--- src/rtl/id_ex_stage.sv ---
// ID/EX pipeline register: operand select with WB bypass and XZR,
// load-use hazard detection, flush and back-end stall handling.
module id_ex_stage #(
  parameter int WIDTH = 64
) (
  input  logic             clk,
  input  logic             reset,
  input  logic             IdValid,
  input  logic [4:0]       ReadRegister1,
  input  logic [4:0]       ReadRegister2,
  input  logic             UsesRs1,
  input  logic             UsesRs2,
  input  logic [WIDTH-1:0] ReadData1,
  input  logic [WIDTH-1:0] ReadData2,
  input  logic [4:0]       DstReg,
  input  logic [WIDTH-1:0] Imm,
  input  logic [WIDTH-1:0] PCIn,
  input  logic             RegWrite,
  input  logic             MemRead,
  input  logic             MemWrite,
  input  logic             MemToReg,
  input  logic             ALUSrc,
  input  logic             SetFlags,
  input  logic [2:0]       ALUOp,
  input  logic             WBRegWrite,
  input  logic [4:0]       WBWriteRegister,
  input  logic [WIDTH-1:0] WBWriteData,
  input  logic             Flush,
  input  logic             ExtStall,
  output logic             HazardStall,
  output logic             ExValid,
  output logic [WIDTH-1:0] ExReadData1,
  output logic [WIDTH-1:0] ExReadData2,
  output logic [WIDTH-1:0] ExImm,
  output logic [WIDTH-1:0] ExPC,
  output logic [4:0]       ExRs1,
  output logic [4:0]       ExRs2,
  output logic [4:0]       ExDstReg,
  output logic             ExRegWrite,
  output logic             ExMemRead,
  output logic             ExMemWrite,
  output logic             ExMemToReg,
  output logic             ExALUSrc,
  output logic             ExSetFlags,
  output logic [2:0]       ExALUOp
);

  typedef struct packed {
    logic             valid;
    logic [WIDTH-1:0] rd1;
    logic [WIDTH-1:0] rd2;
    logic [WIDTH-1:0] imm;
    logic [WIDTH-1:0] pc;
    logic [4:0]       rs1;
    logic [4:0]       rs2;
    logic [4:0]       dst;
    logic             reg_write;
    logic             mem_read;
    logic             mem_write;
    logic             mem_to_reg;
    logic             alu_src;
    logic             set_flags;
    logic [2:0]       alu_op;
  } id_ex_t;

  id_ex_t ex_d;
  id_ex_t ex_q;

  logic [WIDTH-1:0] op1;
  logic [WIDTH-1:0] op2;
  logic             hz;
  logic             dep1;
  logic             dep2;

  // Operand select: XZR reads as zero, then same-cycle WB bypass.
  always_comb begin
    op1 = ReadData1;
    op2 = ReadData2;
    if (ReadRegister1 == 5'd31)
      op1 = '0;
    else if (WBRegWrite && WBWriteRegister == ReadRegister1)
      op1 = WBWriteData;
    if (ReadRegister2 == 5'd31)
      op2 = '0;
    else if (WBRegWrite && WBWriteRegister == ReadRegister2)
      op2 = WBWriteData;
  end

  // Load-use detection against the instruction currently in EX.
  always_comb begin
    dep1 = UsesRs1 && (ex_q.dst == ReadRegister1);
    dep2 = UsesRs2 && (ex_q.dst == ReadRegister2);
    hz = IdValid && ex_q.valid && ex_q.mem_read &&
         (ex_q.dst != 5'd31) && (dep1 || dep2);
    HazardStall = hz && !Flush && !ExtStall;
  end

  // Next EX state: flush > hold > hazard bubble > capture.
  always_comb begin
    ex_d = '0;
    if (Flush) begin
      ex_d = '0;
    end else if (ExtStall) begin
      ex_d = ex_q;
    end else if (HazardStall) begin
      ex_d = '0;
    end else begin
      ex_d.valid      = IdValid;
      ex_d.rd1        = op1;
      ex_d.rd2        = op2;
      ex_d.imm        = Imm;
      ex_d.pc         = PCIn;
      ex_d.rs1        = ReadRegister1;
      ex_d.rs2        = ReadRegister2;
      ex_d.dst        = DstReg;
      ex_d.reg_write  = IdValid && RegWrite;
      ex_d.mem_read   = IdValid && MemRead;
      ex_d.mem_write  = IdValid && MemWrite;
      ex_d.mem_to_reg = IdValid && MemToReg;
      ex_d.alu_src    = IdValid && ALUSrc;
      ex_d.set_flags  = IdValid && SetFlags;
      ex_d.alu_op     = IdValid ? ALUOp : 3'd0;
    end
  end

  // Pipeline register, cleared to a bubble by reset.
  always_ff @(posedge clk or negedge reset) begin
    if (!reset) ex_q <= '0;
    else        ex_q <= ex_d;
  end

  assign ExValid     = ex_q.valid;
  assign ExReadData1 = ex_q.rd1;
  assign ExReadData2 = ex_q.rd2;
  assign ExImm       = ex_q.imm;
  assign ExPC        = ex_q.pc;
  assign ExRs1       = ex_q.rs1;
  assign ExRs2       = ex_q.rs2;
  assign ExDstReg    = ex_q.dst;
  assign ExRegWrite  = ex_q.reg_write;
  assign ExMemRead   = ex_q.mem_read;
  assign ExMemWrite  = ex_q.mem_write;
  assign ExMemToReg  = ex_q.mem_to_reg;
  assign ExALUSrc    = ex_q.alu_src;
  assign ExSetFlags  = ex_q.set_flags;
  assign ExALUOp     = ex_q.alu_op;

endmodule

--- config.mk ---
export PLATFORM = asap7
export DESIGN_NAME = id_ex_stage
export DESIGN_NICKNAME = d
export VERILOG_FILES = /design/src/rtl/id_ex_stage.sv
export SDC_FILE = /design/constraint.sdc
export NUM_CORES = 1
export LEC_CHECK = 0
export BUFFER_PORTS_ARGS = -buffer_cell BUFx2_ASAP7_75t_R
export CAP_MARGIN = 40
export CORE_MARGIN = 1
export CORE_UTILIZATION = 40
export CORNER = BC
export CTS_CLUSTER_DIAMETER = 50
export DETAILED_ROUTE_END_ITERATION = 10
export GPL_TIMING_DRIVEN = 1
export PLACE_DENSITY = 0.69
export SYNTH_ARGS = -nofsm -noshare
export SYNTH_HDL_FRONTEND = slang
export SYNTH_SLANG_ARGS = --single-unit
--- constraint.sdc ---
# times in ps, capacitances in fF
create_clock -name clk -period 320 [get_ports clk]
set_input_delay 16 -clock clk [delete_from_list [all_inputs] [get_ports clk]]
set_output_delay 16 -clock clk [all_outputs]
set_load 5 [all_outputs]
# Word level (Yosys, flattened, before mapping)
# Cells that the tools add are included.
[classes]
n_reduce_logical = 19
n_eq_ne = 8
div_mod_pow = 0
shifts = 0
mux = 8
add_sub_neg = 0
n_bitwise = 0
n_lt_le_gt_ge = 0
n_mul = 0
[ops]
columns = ["op", "count"]
rows = [
  ["281-bit two-way mux", 3],
  ["64-bit two-way mux", 4],
  ["5-bit equality test", 4],
  ["1-bit logical AND", 16],
  ["5-bit equality test, second input constant", 2],
  ["5-bit != test, second input constant", 1],
  ["3-bit two-way mux", 1],
  ["1-bit zero test", 2],
  ["2-bit != test, second input constant", 1],
  ["1-bit logical OR", 1],
]
[totals]
ff_bits = 281
in_bits = 357
out_inout_bits = 282
memories = 0
mem_bits_rw = 0
latch_bits = 0
romBits = 0
word_cells = 50

# Depth between registers and ports, before layout
# Gate-level depths: netlist (run 1).
[logic_depth]
word_depth = 9
ltp_mapped = 8
mapped_depth_nobuf = 5

# Worst setup path after synthesis (run 1)
# Ideal clock, no wire load.
[synth_timing]
path_kind = "reg-to-reg"
start = "register ex_q, in the netlist ExDstReg[2]"
end = "register ex_q, in the netlist ExImm[0]"
t_required_ps = 314.3
setup_slack_ps = 89.6
path_buffers = 3
t_arrival_ps = 224.7
setup_time_ps = 5.7
synth_period_minus_slack_ps = 230.4
path_stages_with_launch = 9
cell_sequence = "DFFASRHQNx1 -> XOR2x2 -> AND4x1 -> AO32x1 -> BUFx3 -> AOI211x1 -> BUFx6f -> BUFx6f -> AO32x1"
[synth_via]
elab_chain_len = 9
elab_cells_between_ends = 13
cone_classes = "3 x eq/ne; 3 x mux; 7 x reduce/logical"
[synth_rtl]
columns = ["element", "line", "text"]
rows = [
  ["from (decl)", "67", "id_ex_t ex_q;"],
  ["from (signal assigned)", "128", "if (!reset) ex_q <= '0;"],
  ["from (signal assigned)", "129", "else ex_q <= ex_d;"],
  ["5-bit equality test, on equally long branches", "91, 92", ""],
  ["1-bit logical AND, on equally long branches", "91, 92", ""],
  ["1-bit logical OR", "94", "(ex_q.dst != 5'd31) && (dep1 || dep2);"],
  ["1-bit logical AND (*)", "94", ""],
  ["1-bit logical AND (*) (2 in a row)", "95", "HazardStall = hz && !Flush && !ExtStall;"],
  ["281-bit two-way mux (*)", "105", "end else if (HazardStall) begin"],
  ["281-bit two-way mux (*)", "103", "end else if (ExtStall) begin"],
  ["281-bit two-way mux (*)", "101", "if (Flush) begin"],
]
# Mark *: on every way between the ends. The rest lies on a longest branch, timed or not. The select of a mux whose other input is x is not followed.
# A chain may end at the register's enable or synchronous reset.

# Worst setup path in the final report (run 1)
[layout_timing]
start = "register ex_q, in the netlist ExDstReg[0]"
end = "register ex_q, in the netlist ExPC[7]"
# Same word-level chain as after synthesis.

==> out/metrics.yaml, run 1 <==
path_clk_slew_ps: 18
die_h_um: 24.2
violations: "hold timing, slew limit"
rrSetupSlack_ps: 35
relSlewSlack_pct: -4.98
cts_tree: "built"
ys.warnings.count: 1
fin_skew_ps: 6.89
synth_area_leader_cell: "DFFASRHQNx1"
die_w_um: 24.2
cts_sinks: 281
start_util_pct: 40.6
cp.arrival_ps: 346
final.period_utilization_pct: 89.2
io-pin-count: 639
status: "complete, but fails checks"
mostFrequentLayoutCells: "BUFx2 (1649), DFFASRHQNx1 (281), TIEHIx1 (281), INVx1 (281), AO32x1 (153)"
hp-start: "WBWriteData[10]"
cts_root_buffer: "BUFx8"
fin_tns_setup_ps: 0
rsz0062_at_grt: "no"
worstMarginPinSlew_ps: 336
leakagePower_uw: 0.157
r2r_cells: 7
core_area_um2: 483
htree_levels: 1
min_path_type: "primary input to flop"
synth_cell_types: 21
clkLatencyLatePin_ps: 67
rr_endpoint: "ExPC[7]"
dpl-instance-area_um2: 255
cap_violations: 0
layout_commonest_cell: "BUFx2"
fin_cells: 3296
dp_hpwl_mm: 4.71
synth-seq-area-share_pct: 54.3
cts_made_buffers: 16
dr.pass1.iters: 4
diodes: 0
fill_cells: 1900
final_hold_viol_count: 177
holdPathEnd: "ExReadData1[10]"
synthToLayoutAreaGrowth_pct: 70.9
powerDensity_nw_per_um2: 8990
synth.cell_area_um2: 196
grt.overflow.total: 0
grt_usage_pct: 14.3
place_ws_ps: 64.0
postRouteAntennaNets: 0
drt_iter0_drc: 517
fin_hold_ws_ps: -5.30
min_path_cells: 6
required_ps: 381
startpoint_type: "flop"
num_vias: 22928
synth_top_area_share_pct: 54.3
gp_congestion: 0.614
dp_cells: 2259
cp-end-kind: "flop"
cts_buffer_depth: 3
synthTopCellsByArea: "DFFASRHQNx1 (54%), OAI22x1 (9.6%), AO32x1 (9.1%), AOI21x1 (7.7%), INVx1 (6.3%)"
drc: 0
fin_nets: 3482
wirelength_mm: 8.05
fin_crit_ps: 285
layout_setup_ws_ps: 34.7
grt_max_degree: 153
post_synth.cell_area_avg_um2: 0.156
timing.rr.start: "ExDstReg[0]"
worstSetupPathType: "flop to flop"
critPathMaxFanout: 45
fmax_mhz: 3500
synthesis.instances: 1262
rows: 81
avgViaCountPerCell: 6.96
port_buffers: 638
finalInstanceArea_um2: 335
die-area_um2: 583
wl_per_cell_um: 2.44
grt_pass1_wl_mm: 10.7
cts.hold.buffers_added: 459
drive_gt1_share_pct: 55.5
maxSlewViolCount: 58
synth-seq-cells: 281
finalSetupViolations: 0
cts_setup_buffers: 0
grt_pass1_vias: 18441
ir_worst_vdd_uv: 8730
## state kept, by name, indices dropped and copies added, names as in the netlist
name         count
ExMemRead        1
ExValid          1
ExMemWrite       1
ExRs2            5
ExReadData1     64
ExMemToReg       1
ExReadData2     64
ExALUOp          3
ExImm           64
ExDstReg         5
ExRs1            5
ExPC            64
ExSetFlags       1
ExALUSrc         1
ExRegWrite       1
## critical path: stages (launching register included)
cell	delay, ps
DFFASRHQNx1	54
XOR2x2	29
AND4x1	21
AO32x1	30
AOI211x1	37
BUFx3	43
AO32x1	38
BUFx2	15
## power breakdown
group          internal [µW]  switching (µW)
clock                    499             484
combinational            478             546
sequential               959            48.3
total                   1940            1080
## final cells by class
class	count	area (µm²)	share of cell area, %
Clock buffer	23	5.72	1.70
Clock inverter	4	0.306	0.0913
Inverter	282	12.3	3.68
Multi-Input combinational cell	581	68.5	20.4
Sequential cell	281	107	31.8
Tap cell	162	4.72	1.41
Tie cell	281	12.3	3.66
Timing Repair Buffer	1682	125	37.3
## synth_stat cells
cell type	n
INVx1	282
DFFASRHQNx1	281
AO32x1	153
AOI21x1	129
OAI22x1	129
AND3x1	128
BUFx2	108
XNOR2x2	10
XOR2x2	10
BUFx6f	8
AND2x2	4
AND4x1	4
NAND2x1	4
AND5x1	3
AO21x1	2
OR3x1	2
AOI211x1	1
BUFx3	1
NOR2x1	1
OR5x1	1
TIEHIx1	1
## logic make-up (layout without fill, tap and decap cells)
group	count (synthesis)	after routing	share of synthesized area [%]
AOI/OAI and AO/OA	414	414	26.5
buffers and inverters	399	1991	10.9
DFF	281	281	54.3
and+or+nand+nor	147	147	6.64
xor gates and xnor gates	20	20	1.63
other	1	281	0.0223
## worst max-delay path by stage
stage / start / end / slack [ps] / cells after the start
2_1_floorplan: ExDstReg[2] / ExImm[0] / 90 / 8
3_3_place_gp: ExDstReg[2] / ExPC[13] / 66 / 6
3_5_place_dp: ExDstReg[0] / ExPC[41] / 64 / 6
4_1_cts: ExDstReg[0] / ExImm[8] / 47 / 7
5_1_grt: ExDstReg[0] / ExImm[8] / 33 / 7
6_report: ExDstReg[0] / ExPC[7] / 35 / 7
## metrics by stage
stage / utilization (%) / power (µW)
2_1_floorplan: - / 1460
3_3_place_gp: 52.9 / 1730
3_5_place_dp: 52.9 / 1730
4_1_cts: 61.1 / 2810
5_1_grt: 69.5 / 3070
6_report: 69.5 / 3010
## routing by layer
metal	up-vias	routed length, µm	global-route usage [%]	part of all wire [%]
M2	11798	2190	31.4	27
M1	7838	-	-	-
M7	-	5	0.105	0.062
M3	2862	3890	27.0	48
M4	422	1530	8.00	19
M5	6	429	4.60	5.3
M6	2	2	0	0.025
(Power assumes the default switching activity.)
==> run 2, diff against run 1 <==
==> constraint.sdc (replaced) <==
# times in ps, capacitances in fF
create_clock -name clk -period 330 [get_ports clk]
set_input_delay 16.5 -clock clk [delete_from_list [all_inputs] [get_ports clk]]
set_output_delay 16.5 -clock clk [all_outputs]
set_load 5 [all_outputs]
==> run 2 against run 1 <==
  * The run ends with hold timing unresolved
  * Clock power shrank 4.6%
  * Critical endpoint is now ExImm[42]
  * Largest power group unchanged
  * Largest cell class unchanged
  * Hold slack gained 0.43 ps
  * Combinational power is essentially flat
  * Via count grew 0.10%
  * Total power shrank 3.7%
==> out/metrics.yaml, run 2 (same netlist as run 1, synthesis figures left out) <==
cts_buffer_depth: 3
fin_nets: 3479
crit_top_cell: "AO32x1"
startpoint_type: "flop"
layout_commonest_cell: "BUFx2"
cts_resized: 0
violations: "hold timing"
m2_length_mm: 2.24
gp_congestion: 0.585
core_area_um2: 483
grt_pass1_vias: 18427
crit_slowest_cell: "DFFASRHQNx1"
fin_crit_ps: 301
critPathMaxFanout: 91
p_sw_uw: 1040
leakagePower_uw: 0.155
cp-end-kind: "flop"
synthToLayoutAreaGrowth_pct: 70.4
finalSetupViolations: 0
num_vias: 22952
ir_worst_vdd_uv: 6980
fmax_mhz: 3320
clock_power_share_pct: 32.3
start_util_pct: 40.6
sw_frac_of_total_pct: 36.0
pwr-share-seq_pct: 33.7
clkLatencyLatePin_ps: 66
cp_cell_sequence: "XOR2x2 -> AND4x1 -> AO32x1 -> AOI211x1 -> BUFx6f -> AO32x1 -> BUFx2"
min_path_type: "primary input to flop"
cts_sinks: 281
wirelength_mm: 8.00
min_path_cells: 6
fill_cells: 1881
drt_iter0_drc: 587
cts_made_buffers: 16
cap_violations: 0
avgViaCountPerCell: 6.97
fin_skew_ps: 7.60
grt.overflow.total: 0
dr.pass1.iters: 6
postRouteAntennaNets: 0
fin_tns_setup_ps: 0
cts_tree: "built"
hp-start: "WBWriteData[42]"
wl_per_cell_um: 2.43
power.total_uw: 2900
required_ps: 389
p_int_uw: 1860
cp.arrival_ps: 360
comb_power_share_pct: 34.0
cts_root_buffer: "BUFx8"
drive_gt1_share_pct: 55.4
grt_max_degree: 156
rows: 81
die-area_um2: 583
rrSetupSlack_ps: 29
final_hold_viol_count: 145
place_ws_ps: 73.8
dr_wl_m3_mm: 3.79
die_h_um: 24.2
fin_hold_ws_ps: -4.87
die_w_um: 24.2
fin_cells: 3292
drc: 0
worstMarginPinSlew_ps: 245
port_buffers: 638
timing.rr.start: "ExDstReg[0]"
grt_usage_pct: 14.3
status: "complete, but fails checks"
maxSlewViolCount: 0
diodes: 0
rsz0062_at_grt: "no"
io-pin-count: 639
dp_cells: 2258
cpPeakStageDelay_ps: 53
dp_hpwl_mm: 4.74
rr_endpoint: "ExImm[42]"
r2r_cells: 7
htree_levels: 1
layout_setup_ws_ps: 28.7
powerDensity_nw_per_um2: 8680
path_clk_slew_ps: 16
worstSetupPathType: "flop to flop"
route.m4.wl_mm: 1.56
mostFrequentLayoutCells: "BUFx2 (1648), DFFASRHQNx1 (281), TIEHIx1 (281), INVx1 (281), AO32x1 (153)"
final.period_utilization_pct: 91.3
grt_pass1_wl_mm: 10.7
holdPathEnd: "ExReadData2[42]"
relSlewSlack_pct: 23.6
-- run 2: cell types whose count changed in the layout (fill, tap and decap cells not counted), sizes merged --
| cell | previous run | this run |
|---|---|---|
| CKINVDC | 0 | 1 |
| BUF | 1705 | 1701 |
| INV | 286 | 285 |
-- run 2: power by group through the flow --
stage | Combinational, µW | Clock (µW) | Sequential (µW)
detailed placement | 682 | 0 | 995
finish | 988 | 938 | 978
floorplan | 424 | 0 | 989
CTS | 804 | 932 | 975
global route | 1020 | 971 | 979
global placement | 680 | 0 | 993
-- run 2: final cells by class --
class | instances | area (µm²) | area share (%)
timing repair buffer | 1679 | 124 | 37.1
sequential | 281 | 107 | 31.8
multi-input combinational | 581 | 68.5 | 20.5
inverter | 282 | 12.3 | 3.69
tie | 281 | 12.3 | 3.67
clock buffer | 22 | 5.48 | 1.64
tap | 162 | 4.72 | 1.41
clock inverter | 4 | 0.627 | 0.187
-- run 2: metrics by stage --
stage / utilization, % / instance area, µm² / hold slack, ps
finish: 69.2 / 334 / -4.87
global route: 69.2 / 334 / -8.44
CTS: 60.9 / 294 / -38.0
detailed placement: 52.7 / 255 / 29.9
global placement: 52.7 / 255 / 29.6
floorplan: - / 209 / -0.403
-- run 2: repair_timing --
item	in CTS	in global routing
hold buffers	458	549
hold endpoints to repair	357	312
setup buffers	0	0
-- run 2: worst max path at each step --
stage | startpoint | to | slack, ps
3_3_place_gp | ExDstReg[2] | ExImm[52] | 77
2_1_floorplan | ExDstReg[2] | ExImm[0] | 100
4_1_cts | ExDstReg[2] | ExImm[23] | 55
6_report | ExDstReg[0] | ExImm[42] | 29
3_5_place_dp | ExDstReg[2] | ExImm[39] | 74
5_1_grt | ExDstReg[0] | ExImm[47] | 21
-- run 2: layer usage --
| layer | global-route usage [%] | vias to the layer above | part of all wire (%) |
|---|---|---|---|
| M7 | 0 | - | 0 |
| M6 | 0 | 0 | 0 |
| M5 | 4.63 | 0 | 5.1 |
| M4 | 7.54 | 427 | 19 |
| M3 | 27.2 | 2931 | 47 |
| M2 | 31.4 | 11763 | 28 |
| M1 | - | 7831 | - |
-- run 2: critical path: cells and delay by family, from the launching register on --
kind | cells | cell delay (ps)
AO/OA/AOI/OAI | 3 | 106
flip-flops | 1 | 53
buffers and inverters | 2 | 43
XOR/XNOR | 1 | 29
AND/OR/NAND/NOR | 1 | 22
==> run 3, diff against run 2 <==
--- a/config.mk
+++ b/config.mk
@@ -7,6 +7,7 @@
 export LEC_CHECK = 0
 export BUFFER_PORTS_ARGS = -buffer_cell BUFx2_ASAP7_75t_R
 export CAP_MARGIN = 40
+export CORE_ASPECT_RATIO = 1.5
 export CORE_MARGIN = 1
 export CORE_UTILIZATION = 40
 export CORNER = BC
==> run 3 against run 2 <==
  * The run still ends with hold timing unresolved
  * Clock-buffer cell count is 3 lower
  * Sequential cell count did not move
  * Register-to-register slack about the same
  * Critical path type unchanged
==> out/metrics.yaml, run 3 (same netlist as run 1, synthesis figures left out) <==
drive_gt1_share_pct: 55.7
fin_tns_setup_ps: 0
grt_pass1_vias: 18513
grt_max_degree: 157
cts_buffer_depth: 3
wirelength_mm: 8.38
htree_levels: 1
cap_violations: 0
wl_per_cell_um: 2.50
ir_worst_vdd_uv: 4670
dr_wl_m3_mm: 4.05
final_hold_viol_count: 68
relSlewSlack_pct: 18.7
fmax_mhz: 3320
die_w_um: 20.1
dpl-instance-area_um2: 257
layout_commonest_cell: "BUFx2"
violations: "hold timing"
postRouteAntennaNets: 0
cts_sinks: 281
grt.overflow.total: 0
fin_nets: 3500
fin_hold_ws_ps: -4.12
rrSetupSlack_ps: 29
rsz0062_at_grt: "no"
dp_hpwl_mm: 4.89
power.total_uw: 2830
leakagePower_uw: 0.157
cts_setup_buffers: 0
path_clk_slew_ps: 16
finalCoreUtilization_pct: 69.3
route.m4.wl_mm: 1.65
cts_root_buffer: "BUFx8"
crit_slowest_cell: "AOI211x1"
status: "complete, but fails checks"
dr.pass1.iters: 4
drc: 0
grt_usage_pct: 14.6
m2_length_mm: 2.27
critPathMaxFanout: 50
die-area_um2: 585
start_util_pct: 40.3
maxSlewViolCount: 0
min_path_type: "primary input to flop"
port_buffers: 638
die_h_um: 29.1
cts_made_buffers: 15
mostFrequentLayoutCells: "BUFx2 (1665), DFFASRHQNx1 (281), TIEHIx1 (281), INVx1 (281), AO32x1 (153)"
diodes: 0
cts_tree: "built"
cp_cell_sequence: "XOR2x2 -> AND4x1 -> AO32x1 -> AOI211x1 -> BUFx6f -> AO32x1 -> BUFx2"
gp_congestion: 0.601
worstMarginPinSlew_ps: 260
cts.hold.buffers_added: 466
required_ps: 389
finalInstanceArea_um2: 338
fill_cells: 1909
cts_resized: 0
grt_pass1_wl_mm: 10.8
cpPeakStageDelay_ps: 60
avgViaCountPerCell: 6.92
core_area_um2: 487
num_vias: 23170
startpoint_type: "flop"
synthToLayoutAreaGrowth_pct: 72.0
rows: 100
dp_cells: 2299
fin_skew_ps: 6.03
clkLatencyLatePin_ps: 65
fin_crit_ps: 301
crit_top_cell: "AO32x1"
cp-end-kind: "flop"
cp.arrival_ps: 360
finalSetupViolations: 0
final.period_utilization_pct: 91.2
powerDensity_nw_per_um2: 8400
fin_cells: 3348
io-pin-count: 639
worstSetupPathType: "flop to flop"
drt_iter0_drc: 717
==> run 3: worst max-delay path, delay by kind of cell, from the launching register on <==
family / cells / cell delay (ps)
compound gates: 3 / 124
xor+xnor: 1 / 29
buf+inv: 2 / 55
flops: 1 / 53
simple gates: 1 / 20
==> run 3: per-stage QoR <==
step / setup WS (ps) / hold slack (ps)
finish: 29.0 / -4.12
floorplan: 99.6 / -0.403
global route: 23.0 / -7.43
CTS: 35.5 / -37.6
detailed placement: 53.2 / 24.7
global placement: 55.4 / 24.2
==> run 3: layout make-up <==
| class | count | area (µm²) | area share, % |
|---|---|---|---|
| timing repair buffer | 1701 | 127 | 37.6 |
| sequential | 281 | 107 | 31.6 |
| multi-input combinational | 581 | 68.5 | 20.3 |
| inverter | 282 | 12.3 | 3.66 |
| tie | 281 | 12.3 | 3.64 |
| tap | 200 | 5.83 | 1.73 |
| clock buffer | 19 | 4.77 | 1.41 |
| clock inverter | 3 | 0.248 | 0.0734 |
==> run 3: worst paths after layout <==
check | depth (start not counted) | to | from
hold reg to reg | 2 | ExReadData1[50] | ExReadData1[50]
setup reg to reg | 7 | ExPC[12] | ExDstReg[3]
setup / recovery | 7 | ExPC[12] | ExDstReg[3]
min in group asynchronous | 4 | ExReadData2[63] | reset
hold / removal | 6 | ExReadData2[45] | WBWriteData[45]
max in group asynchronous | 5 | ExReadData1[26] | reset
==> run 3: report_power, final <==
part,internal [µW],leakage (µW),switching (µW)
combinational,473,0.123,534
sequential,930,0.0299,47.8
clock,404,0.00483,446
total,1810,0.157,1030
==> run 3: layer usage <==
| layer | vias up | track usage (%) | part of all wire (%) |
|---|---|---|---|
| M7 | - | 0 | 0.096 |
| M1 | 7870 | - | - |
| M5 | 12 | 3.72 | 4.6 |
| M3 | 3085 | 29.1 | 48 |
| M2 | 11759 | 30.4 | 27 |
| M6 | 8 | 0 | 0.072 |
| M4 | 436 | 8.67 | 20 |
